File: src/rtl/cmd_fetch.sv
// Command fetch stage: issues one SDRAM read burst per scheduler request and
// streams the returned command words to the scheduler, tracking the command index.
module cmd_fetch #(
  parameter int unsigned CMD_BURST_LEN = 8,
  parameter logic [29:0] CMD_BASE_ADDR = 30'h000_0000
) (
  input  logic        clk,
  input  logic        rst,
  input  logic        fetch_restart,
  input  logic [6:0]  cmd_size,
  input  logic        dma_p1_reads_en,
  output logic [31:0] cmd,
  output logic        dma_p1_ob_we,
  output logic        mem_cmd_en,
  output logic [2:0]  mem_cmd_instr,
  output logic [5:0]  mem_cmd_bl,
  output logic [29:0] mem_cmd_byte_addr,
  input  logic        mem_cmd_full,
  output logic        mem_rd_en,
  input  logic [31:0] mem_rd_data,
  input  logic        mem_rd_empty,
  output logic [6:0]  cmd_idx,
  output logic        fetch_busy,
  output logic        fetch_overrun
);

  typedef enum logic [1:0] {StIdle, StIssue, StRead, StFlush} state_e;

  localparam logic [6:0]  LastWord   = 7'(CMD_BURST_LEN - 1);
  localparam logic [29:0] BurstBytes = 30'(CMD_BURST_LEN * 4);

  state_e      state_q, state_d;
  logic        reads_en_q;
  logic        pending_q, pending_d;
  logic        restart_pend_q, restart_pend_d;
  logic [6:0]  word_cnt_q, word_cnt_d;
  logic [6:0]  cmd_idx_q, cmd_idx_d;
  logic        overrun_q, overrun_d;
  logic [31:0] cmd_q, cmd_d;
  logic        ob_we_q, ob_we_d;
  logic        busy_q;

  logic        req_rise;
  logic        last_pop;
  logic        withdraw;
  logic        restart_any;
  logic [29:0] burst_addr;

  assign req_rise    = dma_p1_reads_en & ~reads_en_q;
  assign last_pop    = (word_cnt_q == LastWord);
  // A withdrawn request or a restart turns the rest of the burst into a silent drain.
  assign withdraw    = ~dma_p1_reads_en | fetch_restart;
  assign restart_any = restart_pend_q | fetch_restart;
  assign burst_addr  = CMD_BASE_ADDR + 30'(cmd_idx_q) * BurstBytes;

  always_comb begin
    state_d           = state_q;
    pending_d         = pending_q;
    restart_pend_d    = restart_pend_q;
    word_cnt_d        = word_cnt_q;
    cmd_idx_d         = cmd_idx_q;
    overrun_d         = overrun_q;
    cmd_d             = cmd_q;
    ob_we_d           = 1'b0;
    mem_cmd_en        = 1'b0;
    mem_cmd_byte_addr = '0;
    mem_rd_en         = 1'b0;

    // Restart drops any request seen in the same cycle.
    if (fetch_restart) begin
      pending_d = 1'b0;
    end else if (req_rise && (state_q != StIdle)) begin
      pending_d = 1'b1;
    end

    unique case (state_q)
      StIdle: begin
        if (fetch_restart) begin
          cmd_idx_d = '0;
          overrun_d = 1'b0;
        end else if (req_rise || pending_q) begin
          pending_d = 1'b0;
          if (cmd_idx_q < cmd_size) begin
            state_d = StIssue;
          end else begin
            overrun_d = 1'b1;
          end
        end
      end

      StIssue: begin
        mem_cmd_byte_addr = burst_addr;
        if (fetch_restart) begin
          cmd_idx_d = '0;
          overrun_d = 1'b0;
          state_d   = StIdle;
        end else if (!mem_cmd_full) begin
          mem_cmd_en = 1'b1;
          word_cnt_d = '0;
          state_d    = StRead;
        end
      end

      StRead, StFlush: begin
        mem_rd_en = ~mem_rd_empty;
        if (fetch_restart) begin
          restart_pend_d = 1'b1;
        end
        if (mem_rd_en) begin
          word_cnt_d = word_cnt_q + 7'd1;
          if ((state_q == StRead) && !withdraw) begin
            ob_we_d = 1'b1;
            cmd_d   = mem_rd_data;
          end
        end
        if (mem_rd_en && last_pop) begin
          state_d = StIdle;
          if ((state_q == StRead) && !withdraw) begin
            cmd_idx_d = cmd_idx_q + 7'd1;
          end else if (restart_any) begin
            cmd_idx_d      = '0;
            overrun_d      = 1'b0;
            restart_pend_d = 1'b0;
          end
        end else if (withdraw) begin
          state_d = StFlush;
        end
      end

      default: state_d = StIdle;
    endcase
  end

  always_ff @(posedge clk) begin
    if (rst) begin
      state_q        <= StIdle;
      reads_en_q     <= 1'b0;
      pending_q      <= 1'b0;
      restart_pend_q <= 1'b0;
      word_cnt_q     <= '0;
      cmd_idx_q      <= '0;
      overrun_q      <= 1'b0;
      cmd_q          <= '0;
      ob_we_q        <= 1'b0;
      busy_q         <= 1'b0;
    end else begin
      state_q        <= state_d;
      reads_en_q     <= dma_p1_reads_en;
      pending_q      <= pending_d;
      restart_pend_q <= restart_pend_d;
      word_cnt_q     <= word_cnt_d;
      cmd_idx_q      <= cmd_idx_d;
      overrun_q      <= overrun_d;
      cmd_q          <= cmd_d;
      ob_we_q        <= ob_we_d;
      busy_q         <= (state_d != StIdle);
    end
  end

  assign cmd           = cmd_q;
  assign dma_p1_ob_we  = ob_we_q;
  assign mem_cmd_instr = 3'b001;
  assign mem_cmd_bl    = 6'(CMD_BURST_LEN - 1);
  assign cmd_idx       = cmd_idx_q;
  assign fetch_busy    = busy_q;
  assign fetch_overrun = overrun_q;

endmodule
File: config.mk
export PLATFORM = asap7
export DESIGN_NAME = cmd_fetch
export DESIGN_NICKNAME = d
export VERILOG_FILES = /design/src/rtl/cmd_fetch.sv
export SDC_FILE = /design/constraint.sdc
export NUM_CORES = 1
export LEC_CHECK = 0
export ABC_AREA = 1
export BUFFER_PORTS_ARGS = -buffer_cell BUFx4_ASAP7_75t_R
export CELL_PAD_IN_SITES_DETAIL_PLACEMENT = 0
export CELL_PAD_IN_SITES_GLOBAL_PLACEMENT = 2
export CORE_ASPECT_RATIO = 1.4
export CORE_MARGIN = 3
export CORE_UTILIZATION = 27
export CORNER = WC
export DETAILED_ROUTE_END_ITERATION = 12
export GPL_TIMING_DRIVEN = 0
export MAX_ROUTING_LAYER = M5
export PLACE_DENSITY = 0.85
export SYNTH_ARGS = -nofsm -noshare
export SYNTH_HDL_FRONTEND = slang
export SYNTH_SLANG_ARGS = --single-unit
File: constraint.sdc
# times in ps, capacitances in fF
create_clock -name clk -period 380 [get_ports clk]
set_input_delay 19 -clock clk [delete_from_list [all_inputs] [get_ports clk]]
set_output_delay 19 -clock clk [all_outputs]
set_load 2 [all_outputs]
Word-level counts from Yosys, hierarchy flattened. Cells that the tools add are included.

Bits in registers: 54. Bits in latches: 0. RAM bits: 0. Bits in read-only memories: 0. Bits of input ports: 45. Output and inout bits: 83. Logic and storage cells: 91. Memories kept: 0.

$add $sub $neg: 2. Multipliers: 0. Divide/modulo/power cells: 0. Order comparisons: 1. Equal/unequal tests: 15. Shift operators: 0. Mux-type cells: 40. Bitwise operators: 7. Reductions and logical operators: 16.

Operators with widths (count): 7-bit 2-to-1 mux (7); 7-bit one-hot mux with 2 select lines (2); 1-bit 2-to-1 mux (21); 7-bit by 1-bit adder with 7-bit output (second input constant) (2); 2-bit 2-to-1 mux (7); 2-bit inequality test (second input constant) (7); 12-bit 2-to-1 mux (1); 3-bit inequality test (second input constant) (3); 7-bit by 3-bit == test with 1-bit output (second input constant) (1); 7-bit < comparator (1); 2-bit one-hot mux with 3 select lines (1); 3-bit AND reduction (2); 6-bit AND reduction (1); 2-bit nonzero test (3); 2-bit == test (second input constant) (2); 1-bit NOT (4); 4-bit AND reduction (1); 2-bit OR reduction (2); 1-bit logical AND (3); 1-bit one-hot mux with 3 select lines (1); 3-bit OR reduction (1); 2-bit by 1-bit == test with 1-bit output (second input constant) (1); 2-bit logical NOT (1); 2-bit by 1-bit inequality test with 1-bit output (second input constant) (1); other kinds (4) (5).

Depth between registers and ports, before layout. Gate-level depths: netlist of run 1.

Depth in word-level cells: 8. Gate-level depth with buffers: 8. Depth with buffers taken out: 8.

Worst setup path after synthesis of run 1. OpenSTA, ideal clock, no wires.

Path type: register to register. Start: register state_q[0]. End: register word_cnt_q[1]. Setup time: 29.1 ps. Arrival time: 343.2 ps. Data required time: 350.9 ps. Path slack: 7.7 ps. Cell stages (with the launch flop): 8. Path buffers: 0. Period minus slack after synthesis: 372.3 ps. Cells stage by stage: DFFHQNx1 > INVx1 > NAND2x2 > NOR2x2 > AOI21x1 > INVx1 > NAND2x1 > AND3x2.

Word-level cells in the longest chain between the ends: 4. Elaborated cells between the ends (all ways): 10. Classes of those cells: eq/ne: 6; mux: 1; reduce/logical: 3.

Ends and longest elaborated chain: start, declared (line 32) `state_e state_q, state_d;`; start signal, assigned (line 136) `state_q <= StIdle;`; start signal, assigned (line 147) `state_q <= state_d;`; 2-bit == test (line 76) `unique case (state_q)`; 2-bit OR reduction (line 76); 2-bit inequality test (no line) or 2-bit nonzero test (tied branches); 4-bit AND reduction (no line); end signal, assigned (line 151) `word_cnt_q <= word_cnt_d;`; end, declared (line 36) `logic [6:0] word_cnt_q, word_cnt_d;`.

Parallel ways exist; a longest one is shown, timed or not. A chain may end at the register's enable or synchronous reset.

Worst setup path in the final report of run 1.
Start: register word_cnt_q[0]. End: register cmd_idx_q[3], in the netlist cmd_idx[3].

Word-level cells in the longest chain between the ends: 4.

Ends and longest elaborated chain: 7-bit by 3-bit == test with 1-bit output (line 50) `assign last_pop = (word_cnt_q == LastWord);`; 1-bit logical AND (line 116) `if (mem_rd_en && last_pop) begin`; 2-bit inequality test (no line); 3-bit AND reduction (no line); end signal, assigned (line 152) `cmd_idx_q <= cmd_idx_d;`; end, declared (line 37) `logic [6:0] cmd_idx_q, cmd_idx_d;`.

No other way between the ends.

==> impl_metrics.env, run 1 <==
export IMPL_status="finished clean"
export IMPL_die_h_um=20.7
export IMPL_synth_top_flop_cell="DFFHQNx1"
export IMPL_top_usage_layer="M3"
export IMPL_cts_root_buf="BUFx4"
export IMPL_cp_arrival_ps=430
export IMPL_worstSkewPairLatency_ps=85
export IMPL_first_iter_violations=13
export IMPL_hold_viol=0
export IMPL_netSwitchingPower_w=0.0000653
export IMPL_vdd_ir_drop_worst_uv=1950
export IMPL_start_util_pct=27.9
export IMPL_holdWs_ps=5.95
export IMPL_min_period_over_period_pct=95.7
export IMPL_vias=3224
export IMPL_grtUsagem3_pct=8.34
export IMPL_worstSetupStartpointType="flip-flop"
export IMPL_switching_share_pct=25.3
export IMPL_syn2layout_area_growth_pct=46.6
export IMPL_ys_warn_count=1
export IMPL_fmax_mhz=2750
export IMPL_rsz0062_at_grt="yes"
export IMPL_yosys_area_top_type_share_pct=37.6
export IMPL_drive_above_1_share_pct=54.7
export IMPL_power_density_nw_per_um2=4210
export IMPL_synth_largest_area_cell="DFFHQNx1"
export IMPL_yosysMostFrequentCell="OA21x2"
export IMPL_fin_nets=585
export IMPL_finalSetupViolCount=0
export IMPL_clock_sinks=54
export IMPL_path_class="flip-flop to flip-flop"
export IMPL_stdcell_count=647
export IMPL_grt_util_m4_pct=2.56
export IMPL_synth_common_cells="OA21x2, INVx1, DFFHQNx1, BUFx2, NAND2x1"
export IMPL_synth_distinct_cells=29
export IMPL_finClkSkew_ps=5.89
export IMPL_synth_seq_area_share_pct=37.6
export IMPL_ys_ff_latch=54
export IMPL_die_area_um2=342
export IMPL_design_area_um2=61.3
export IMPL_maxCapViolCount=0
export IMPL_relSlewSlack_pct=68.9
export IMPL_pwr_share_clk_pct=28.5
export IMPL_ant_nets=0
export IMPL_cp_max_fo=7
export IMPL_intPower_w=0.000192
export IMPL_min_period_ps=363
export IMPL_grt_pass1_vias=3233
export IMPL_use_m2_pct=7.35
export IMPL_drv_slew=0
export IMPL_clk_pin_slew_ps=46
export IMPL_wl_mm=1.20
export IMPL_cp_end_kind="flip-flop"
export IMPL_antennaDiodeCount=0
export IMPL_dpl_cell_area_um2=55.8
export IMPL_cts_tree="done"
export IMPL_drc_errors=0
export IMPL_die_w_um=16.5
export IMPL_overflow=0
export IMPL_dp_cells=586
export IMPL_cts_made_buffers=5
export IMPL_grt_max_degree=17
export IMPL_coreArea_um2=150
export IMPL_fin_util_pct=40.9
export IMPL_hold_class="input pin to flip-flop"
export IMPL_cts_max_path_buffers=2
export IMPL_wire_per_inst_um=1.85
export IMPL_syn_cell_area_um2=41.8
export IMPL_syn_inst=356
export IMPL_firstDrtPassIters=2
export IMPL_vias_per_cell=4.98
export IMPL_fp_row_count=53
export IMPL_synth_area_per_cell_um2=0.118
export IMPL_combPwrFrac_pct=19.5
export IMPL_io_buffers=94
export IMPL_worst_pin_slew_ps=99.6
export IMPL_place_gp_congestion=0.555
export IMPL_htreeDepth=2
export IMPL_dpl_hpwl_mm=1.02
export IMPL_grt_pass1_wl_mm=1.80
export IMPL_postSynth_asyncResetShare_pct=0
export IMPL_synthTopCellsByArea="DFFHQNx1, OA21x2, BUFx2"
export IMPL_p_seq_share_pct=52.0
export IMPL_track_usage_pct=5.40
export IMPL_finalPower_w=0.000258
export IMPL_ios=128
export IMPL_required_ps=446
export IMPL_static_leakage_power_nw=940
==> repair_timing <==
action                                  CTS  global route
endpoints found under the hold margin    42             1
hold buffers                             39             1
resized for setup                         4            14
pin swaps                                 2             4
endpoints found under the setup margin   19            44
setup buffers                             5             8
==> sequential cells by signal, indices dropped and copies added (netlist names), 2 cells and up <==
name,flops
cmd,32
word_cnt_q,7
state_q,2
cmd_idx,7
==> layout make-up <==
class,instances,area [µm²]
Inverter,61,2.74
Multi-Input combinational cell,191,20.0
Sequential cell,54,15.7
Timing Repair Buffer,147,13.6
Tie cell,32,1.40
Buffer,48,3.79
Clock inverter,1,0.102
Tap cell,106,3.09
Clock buffer,7,0.787
Fill cell,800,88.6
==> worst max-delay path, stage by stage (launching register included) <==
cell and delay [ps]:
DFFHQNx1 107, NOR2x2 33, NAND3x1 24, OAI21x1 54
NAND2x2 36, BUFx6f 36, OA21x2 37, NOR2x1 14
==> kinds of logic after synthesis <==
logic type                after synthesis  share of synthesized area [%]
AOI/OAI and AO/OA                      97                           24.5
xor gates and xnor gates                2                          0.767
buffers and inverters                 109                           15.1
DFF                                    54                           37.6
other                                   2                          0.209
and+or+nand+nor                        92                           21.8
==> worst paths after layout <==
kind                                endpoint  slack, ps                       start  cells after the start
setup / recovery     cmd_idx[3]$_SDFFE_PP0P_         17  word_cnt_q[0]$_SDFFE_PP0P_                      7
setup reg to reg     cmd_idx[3]$_SDFFE_PP0P_         17  word_cnt_q[0]$_SDFFE_PP0P_                      7
hold / removal       dma_p1_ob_we$_SDFF_PP0_          6                mem_rd_empty                      4
hold reg to reg   word_cnt_q[2]$_SDFFE_PP0P_         78  word_cnt_q[2]$_SDFFE_PP0P_                      1
==> routing by layer <==
layer	up-vias	wire length, µm
M3	162	551
M2	1570	403
M5	0	98
M7	-	0
M4	79	143
M6	0	0
M1	1413	-
==> through the flow <==
| step | worst slack [ps] | setup TNS (ps) |
|---|---|---|
| finish | 16.5 | 0 |
| global route | -0.331 | -0.331 |
| CTS | -18.0 | -18.0 |
| detailed placement | -28.9 | -145 |
| global placement | -29.4 | -130 |
| floorplan | 7.67 | 0 |
==> power groups by stage <==
stage          Combinational (W)  Clock [W]  Sequential [W]
2_1_floorplan          0.0000278          0        0.000140
3_3_place_gp           0.0000419          0        0.000140
3_5_place_dp           0.0000422          0        0.000140
4_1_cts                0.0000492  0.0000764        0.000134
5_1_grt                0.0000536  0.0000793        0.000134
6_report               0.0000504  0.0000736        0.000134
==> cells in the final DEF, fill, tap and decap left out, drive strengths merged <==
cell type,instances
NAND2,34
AOI211,1
AND2,9
BUF,202
TIELO,28
OR2,1
XOR2,1
TIEHI,4
OAI21,8
NAND3,7
AND3,10
DFFHQN,54
NOR2,28
AOI21,12
AND4,1
OA21,67
XNOR2,1
INV,62
OAI22,2
AO21,7
NOR3,1
OR4,1
Power figures use the tool's default switching activity.
==> run 2: changes to the inputs <==
--- a/config.mk
+++ b/config.mk
@@ -13,6 +13,7 @@
 export CORE_MARGIN = 3
 export CORE_UTILIZATION = 27
 export CORNER = WC
+export CTS_BUF_LIST = BUFx2_ASAP7_75t_R BUFx4_ASAP7_75t_R BUFx8_ASAP7_75t_R
 export DETAILED_ROUTE_END_ITERATION = 12
 export GPL_TIMING_DRIVEN = 0
 export MAX_ROUTING_LAYER = M5
==> impl_metrics.env, run 2 (synthesis results as in run 1) <==
export IMPL_firstDrtPassIters=2
export IMPL_syn2layout_area_growth_pct=46.0
export IMPL_cts_max_path_buffers=2
export IMPL_worstSkewPairLatency_ps=85
export IMPL_required_ps=446
export IMPL_r2r_start="word_cnt_q[0]$_SDFFE_PP0P_"
export IMPL_cts_tree="done"
export IMPL_path_class="flip-flop to flip-flop"
export IMPL_fin_util_pct=40.8
export IMPL_track_usage_pct=5.38
export IMPL_die_h_um=20.7
export IMPL_hold_depth=4
export IMPL_drv_slew=0
export IMPL_static_leakage_power_nw=936
export IMPL_clock_sinks=54
export IMPL_dpl_cell_area_um2=55.8
export IMPL_coreArea_um2=150
export IMPL_stdcell_count=646
export IMPL_drive_above_1_share_pct=54.6
export IMPL_min_period_ps=363
export IMPL_regToRegSetupSlack_ps=17
export IMPL_hold_class="input pin to flip-flop"
export IMPL_wire_per_inst_um=1.85
export IMPL_rsz0062_at_grt="yes"
export IMPL_cts_made_buffers=5
export IMPL_layout_commonest_cell="BUFx4"
export IMPL_dp_cells=586
export IMPL_overflow=0
export IMPL_worstSetupStartpointType="flip-flop"
export IMPL_cp_end_kind="flip-flop"
export IMPL_worst_r2r_path_depth=7
export IMPL_fin_nets=584
export IMPL_cts_root_buf="BUFx4"
export IMPL_wl_mm=1.20
export IMPL_worst_pin_slew_ps=99.6
export IMPL_clk_pin_slew_ps=46
export IMPL_fmax_mhz=2750
export IMPL_die_w_um=16.5
export IMPL_finalSetupTns_ps=0
export IMPL_worstReg2RegEnd="cmd_idx[3]$_SDFFE_PP0P_"
export IMPL_place_gp_congestion=0.555
export IMPL_die_area_um2=342
export IMPL_io_buffers=94
export IMPL_first_iter_violations=13
export IMPL_antennaDiodeCount=0
export IMPL_layout_common_cells="BUFx4, BUFx2, OA21x2, INVx1, DFFHQNx1"
export IMPL_min_from="fetch_restart"
export IMPL_ant_nets=0
export IMPL_finalPower_w=0.000250
export IMPL_design_area_um2=61.1
export IMPL_cp_arrival_ps=429
export IMPL_htreeDepth=2
export IMPL_min_period_over_period_pct=95.6
export IMPL_vias=3222
export IMPL_relSlewSlack_pct=68.9
export IMPL_power_density_nw_per_um2=4090
export IMPL_maxCapViolCount=0
export IMPL_dpl_hpwl_mm=1.02
export IMPL_finalSetupViolCount=0
export IMPL_vias_per_cell=4.99
export IMPL_largest_reg_flops=32
export IMPL_hold_viol=0
export IMPL_grt_max_degree=17
export IMPL_drc_errors=0
export IMPL_cp_max_fo=7
export IMPL_start_util_pct=27.9
export IMPL_finClkSkew_ps=5.86
export IMPL_ios=128
export IMPL_grt_pass1_wl_mm=1.79
export IMPL_grt_pass1_vias=3233
export IMPL_fp_row_count=53
export IMPL_status="finished clean"
export IMPL_vdd_ir_drop_worst_uv=1950
export IMPL_min_to="pending_q$_SDFF_PP0_"
## run 2: critical path, stage by stage, from the launching register on
cell and delay [ps]:
DFFHQNx1 107, NOR2x2 33, NAND3x1 24, OAI21x1 54, NAND2x2 36, BUFx6f 36, OA21x2 37, NOR2x1 14
## run 2: per-stage QoR
step | setup WS [ps] | hold WS, ps
after floorplan | 7.67 | 30.0
after global placement | -29.4 | 65.9
after detailed placement | -28.9 | 66.1
after CTS | -18.0 | 0.734
after global routing | -0.00872 | 0.289
final | 16.8 | 4.96
## run 2: worst max path at each step
stage | start | end | depth (start not counted)
after global placement | state_q[0]$_SDFF_PP0_ | word_cnt_q[1]$_SDFFE_PP0P_ | 7
after CTS | word_cnt_q[0]$_SDFFE_PP0P_ | cmd_idx[3]$_SDFFE_PP0P_ | 7
after detailed placement | state_q[0]$_SDFF_PP0_ | word_cnt_q[1]$_SDFFE_PP0P_ | 7
final | word_cnt_q[0]$_SDFFE_PP0P_ | cmd_idx[3]$_SDFFE_PP0P_ | 7
after global routing | state_q[1]$_SDFF_PP0_ | mem_cmd_en | 6
after floorplan | state_q[0]$_SDFF_PP0_ | word_cnt_q[1]$_SDFFE_PP0P_ | 7
## run 2: report_power, final
part	switching, W	leakage [nW]	internal (W)
logic	0.0000219	788	0.0000276
clock network	0.0000427	11.7	0.0000227
registers	0.000000643	136	0.000133
total	0.0000652	936	0.000184
## run 2: layout make-up
| type | count | area, µm² |
|---|---|---|
| Inverter | 61 | 2.74 |
| Clock buffer | 6 | 0.583 |
| Fill cell | 803 | 88.8 |
| Clock inverter | 2 | 0.160 |
| Multi-Input combinational cell | 191 | 20.0 |
| Timing Repair Buffer | 146 | 13.6 |
| Sequential cell | 54 | 15.7 |
| Tap cell | 106 | 3.09 |
| Buffer | 48 | 3.79 |
| Tie cell | 32 | 1.40 |
## run 2: what timing repair did
action | CTS | global route
setup endpoints to repair | 19 | 44
pin swaps | 2 | 4
hold buffers | 39 | 0
setup buffers | 5 | 8
hold endpoints to repair | 42 | 0
resized for setup | 4 | 14
## run 2: routing by layer
metal  part of all wire (%)  wire length [µm]  GRT usage [%]  up-vias
M1                        -                 -              -     1411
M2                       34               403           7.34     1565
M3                       46               549           8.26      165
M4                       12               142           2.56       81
M5                      8.4               100           2.10        0
M6                        0                 0              -        0
M7                        0                 0              -        -
==> run 3: changes to the inputs <==
--- a/config.mk
+++ b/config.mk
@@ -18,6 +18,7 @@
 export GPL_TIMING_DRIVEN = 0
 export MAX_ROUTING_LAYER = M5
 export PLACE_DENSITY = 0.85
+export SETUP_SLACK_MARGIN = 50.0
 export SYNTH_ARGS = -nofsm -noshare
 export SYNTH_HDL_FRONTEND = slang
 export SYNTH_SLANG_ARGS = --single-unit
==> impl_metrics.env, run 3 (synthesis results as in run 1) <==
export IMPL_fillers=801
export IMPL_regToRegSetupSlack_ps=30
export IMPL_wire_per_inst_um=1.82
export IMPL_cts_max_path_buffers=2
export IMPL_place_gp_congestion=0.556
export IMPL_dp_cells=586
export IMPL_power_density_nw_per_um2=3990
export IMPL_first_iter_violations=43
export IMPL_critPathLaunch="state_q[1]$_SDFF_PP0_"
export IMPL_static_leakage_power_nw=1020
export IMPL_cp_max_fo=7
export IMPL_required_ps=361
export IMPL_layout_common_cells="BUFx2, BUFx4, OA21x2, DFFHQNx1, INVx1"
export IMPL_worstSetupStartpointType="flip-flop"
export IMPL_track_usage_pct=5.51
export IMPL_design_area_um2=63.8
export IMPL_hold_depth=4
export IMPL_drv_slew=0
export IMPL_combPwrFrac_pct=20.2
export IMPL_worstSkewPairLatency_ps=87
export IMPL_holdWs_ps=4.11
export IMPL_netSwitchingPower_w=0.0000691
export IMPL_finalSetupViolCount=0
export IMPL_dpl_hpwl_um=994
export IMPL_p_seq_share_pct=52.6
export IMPL_grt_pass1_vias=3363
export IMPL_dpl_cell_area_um2=56.1
export IMPL_hold_viol=0
export IMPL_die_w_um=16.5
export IMPL_htreeDepth=2
export IMPL_cts_tree="done"
export IMPL_fmax_mhz=2820
export IMPL_vias_per_cell=4.99
export IMPL_clock_sinks=54
export IMPL_grt_max_degree=19
export IMPL_cts_root_buf="BUFx4"
export IMPL_relSlewSlack_pct=65.7
export IMPL_die_area_um2=342
export IMPL_overflow=0
export IMPL_min_period_ps=354
export IMPL_worstReg2RegEnd="cmd_idx[1]$_SDFFE_PP0P_"
export IMPL_crit_end="mem_cmd_byte_addr[9]"
export IMPL_status="finished clean"
export IMPL_pre_cts_slack_ps=-27.8
export IMPL_min_period_over_period_pct=93.2
export IMPL_ant_nets=0
export IMPL_cts_made_buffers=5
export IMPL_start_util_pct=27.9
export IMPL_drt_m2_wl_um=423
export IMPL_coreArea_um2=150
export IMPL_fp_row_count=53
export IMPL_antennaDiodeCount=0
export IMPL_fin_util_pct=42.6
export IMPL_finClkSkew_ps=6.33
export IMPL_clk_pin_slew_ps=49
export IMPL_worst_slack_ps=25.9
export IMPL_hold_class="input pin to flip-flop"
export IMPL_ios=128
export IMPL_maxCapViolCount=0
export IMPL_die_h_um=20.7
export IMPL_io_buffers=94
export IMPL_switching_share_pct=27.1
export IMPL_grt_pass1_wl_mm=1.85
export IMPL_firstDrtPassIters=2
export IMPL_cp_end_kind="primary output"
export IMPL_dr_wl_m3_um=550
export IMPL_worst_pin_slew_ps=110
export IMPL_drc_errors=0
export IMPL_rsz0062_at_grt="yes"
export IMPL_r2r_start="state_q[1]$_SDFF_PP0_"
export IMPL_largest_reg_flops=32
export IMPL_layout_commonest_cell="BUFx2"
export IMPL_wl_mm=1.21
export IMPL_fin_nets=601
export IMPL_vdd_ir_drop_worst_uv=1710
export IMPL_syn2layout_area_growth_pct=52.6
export IMPL_worst_r2r_path_depth=8
export IMPL_pwr_share_clk_pct=27.2
export IMPL_wl_m4_um=157
export IMPL_cp_arrival_ps=335
export IMPL_path_class="flip-flop to primary output"
export IMPL_drive_above_1_share_pct=57.1
export IMPL_vias=3307
export IMPL_stdcell_count=663
export IMPL_intPower_w=0.000185
[run 3: how the worst min path moves through the flow]
stage / start / end / slack [ps]
after floorplan: dma_p1_reads_en / reads_en_q$_SDFF_PP0_ / 30
after global placement: rst / restart_pend_q$_SDFFE_PP0P_ / 66
after detailed placement: rst / restart_pend_q$_SDFFE_PP0P_ / 65
after CTS: mem_cmd_full / state_q[0]$_SDFF_PP0_ / 3
after global routing: rst / cmd_idx[4]$_SDFFE_PP0P_ / 4
final: rst / cmd_idx[4]$_SDFFE_PP0P_ / 4
[run 3: timing repair]
item / 4_1_cts / 5_1_grt
setup buffers: 25 / 2
resized for setup: 39 / 6
endpoints found under the setup margin: 57 / 59
endpoints found under the hold margin: 42 / 0
cloned: 2 / 0
hold buffers: 40 / 0
pin swaps: 38 / 10
[run 3: per-layer routing]
layer | vias up | share of wire [%] | global-route usage [%]
M1 | 1445 | - | -
M2 | 1631 | 35 | 7.90
M3 | 162 | 46 | 8.57
M4 | 69 | 13 | 2.72
M5 | 0 | 6.1 | 1.49
M6 | 0 | 0 | -
M7 | - | 0 | -
[run 3: power by group through the flow]
stage / Combinational (W) / Clock, W / Sequential [W]
6_report: 0.0000514 / 0.0000693 / 0.000134
2_1_floorplan: 0.0000281 / 0 / 0.000140
5_1_grt: 0.0000547 / 0.0000755 / 0.000134
4_1_cts: 0.0000510 / 0.0000723 / 0.000134
3_5_place_dp: 0.0000426 / 0 / 0.000140
3_3_place_gp: 0.0000423 / 0 / 0.000140
[run 3: area by class of cell]
cell class / instances / area [µm²] / share of cell area, %
Buffer: 48 / 4.17 / 6.53
Tap cell: 106 / 3.09 / 4.84
Tie cell: 32 / 1.40 / 2.19
Clock inverter: 3 / 0.510 / 0.800
Multi-Input combinational cell: 191 / 20.1 / 31.6
Inverter: 61 / 2.87 / 4.50
Clock buffer: 5 / 0.510 / 0.800
Sequential cell: 54 / 15.7 / 24.7
Timing Repair Buffer: 163 / 15.4 / 24.1
[run 3: worst max-delay path, cell delays in order, from the launching register on]
cell and delay, ps:
DFFHQNx1 88, BUFx6f 39, NAND2x2 25, BUFx6f 38, NOR2x1 20, BUFx4f 35
[run 3: metrics by stage]
stage               power, W  setup TNS (ps)
floorplan           0.000168               0
global placement    0.000182            -142
detailed placement  0.000183            -149
CTS                 0.000257               0
global route        0.000264               0
finish              0.000255               0
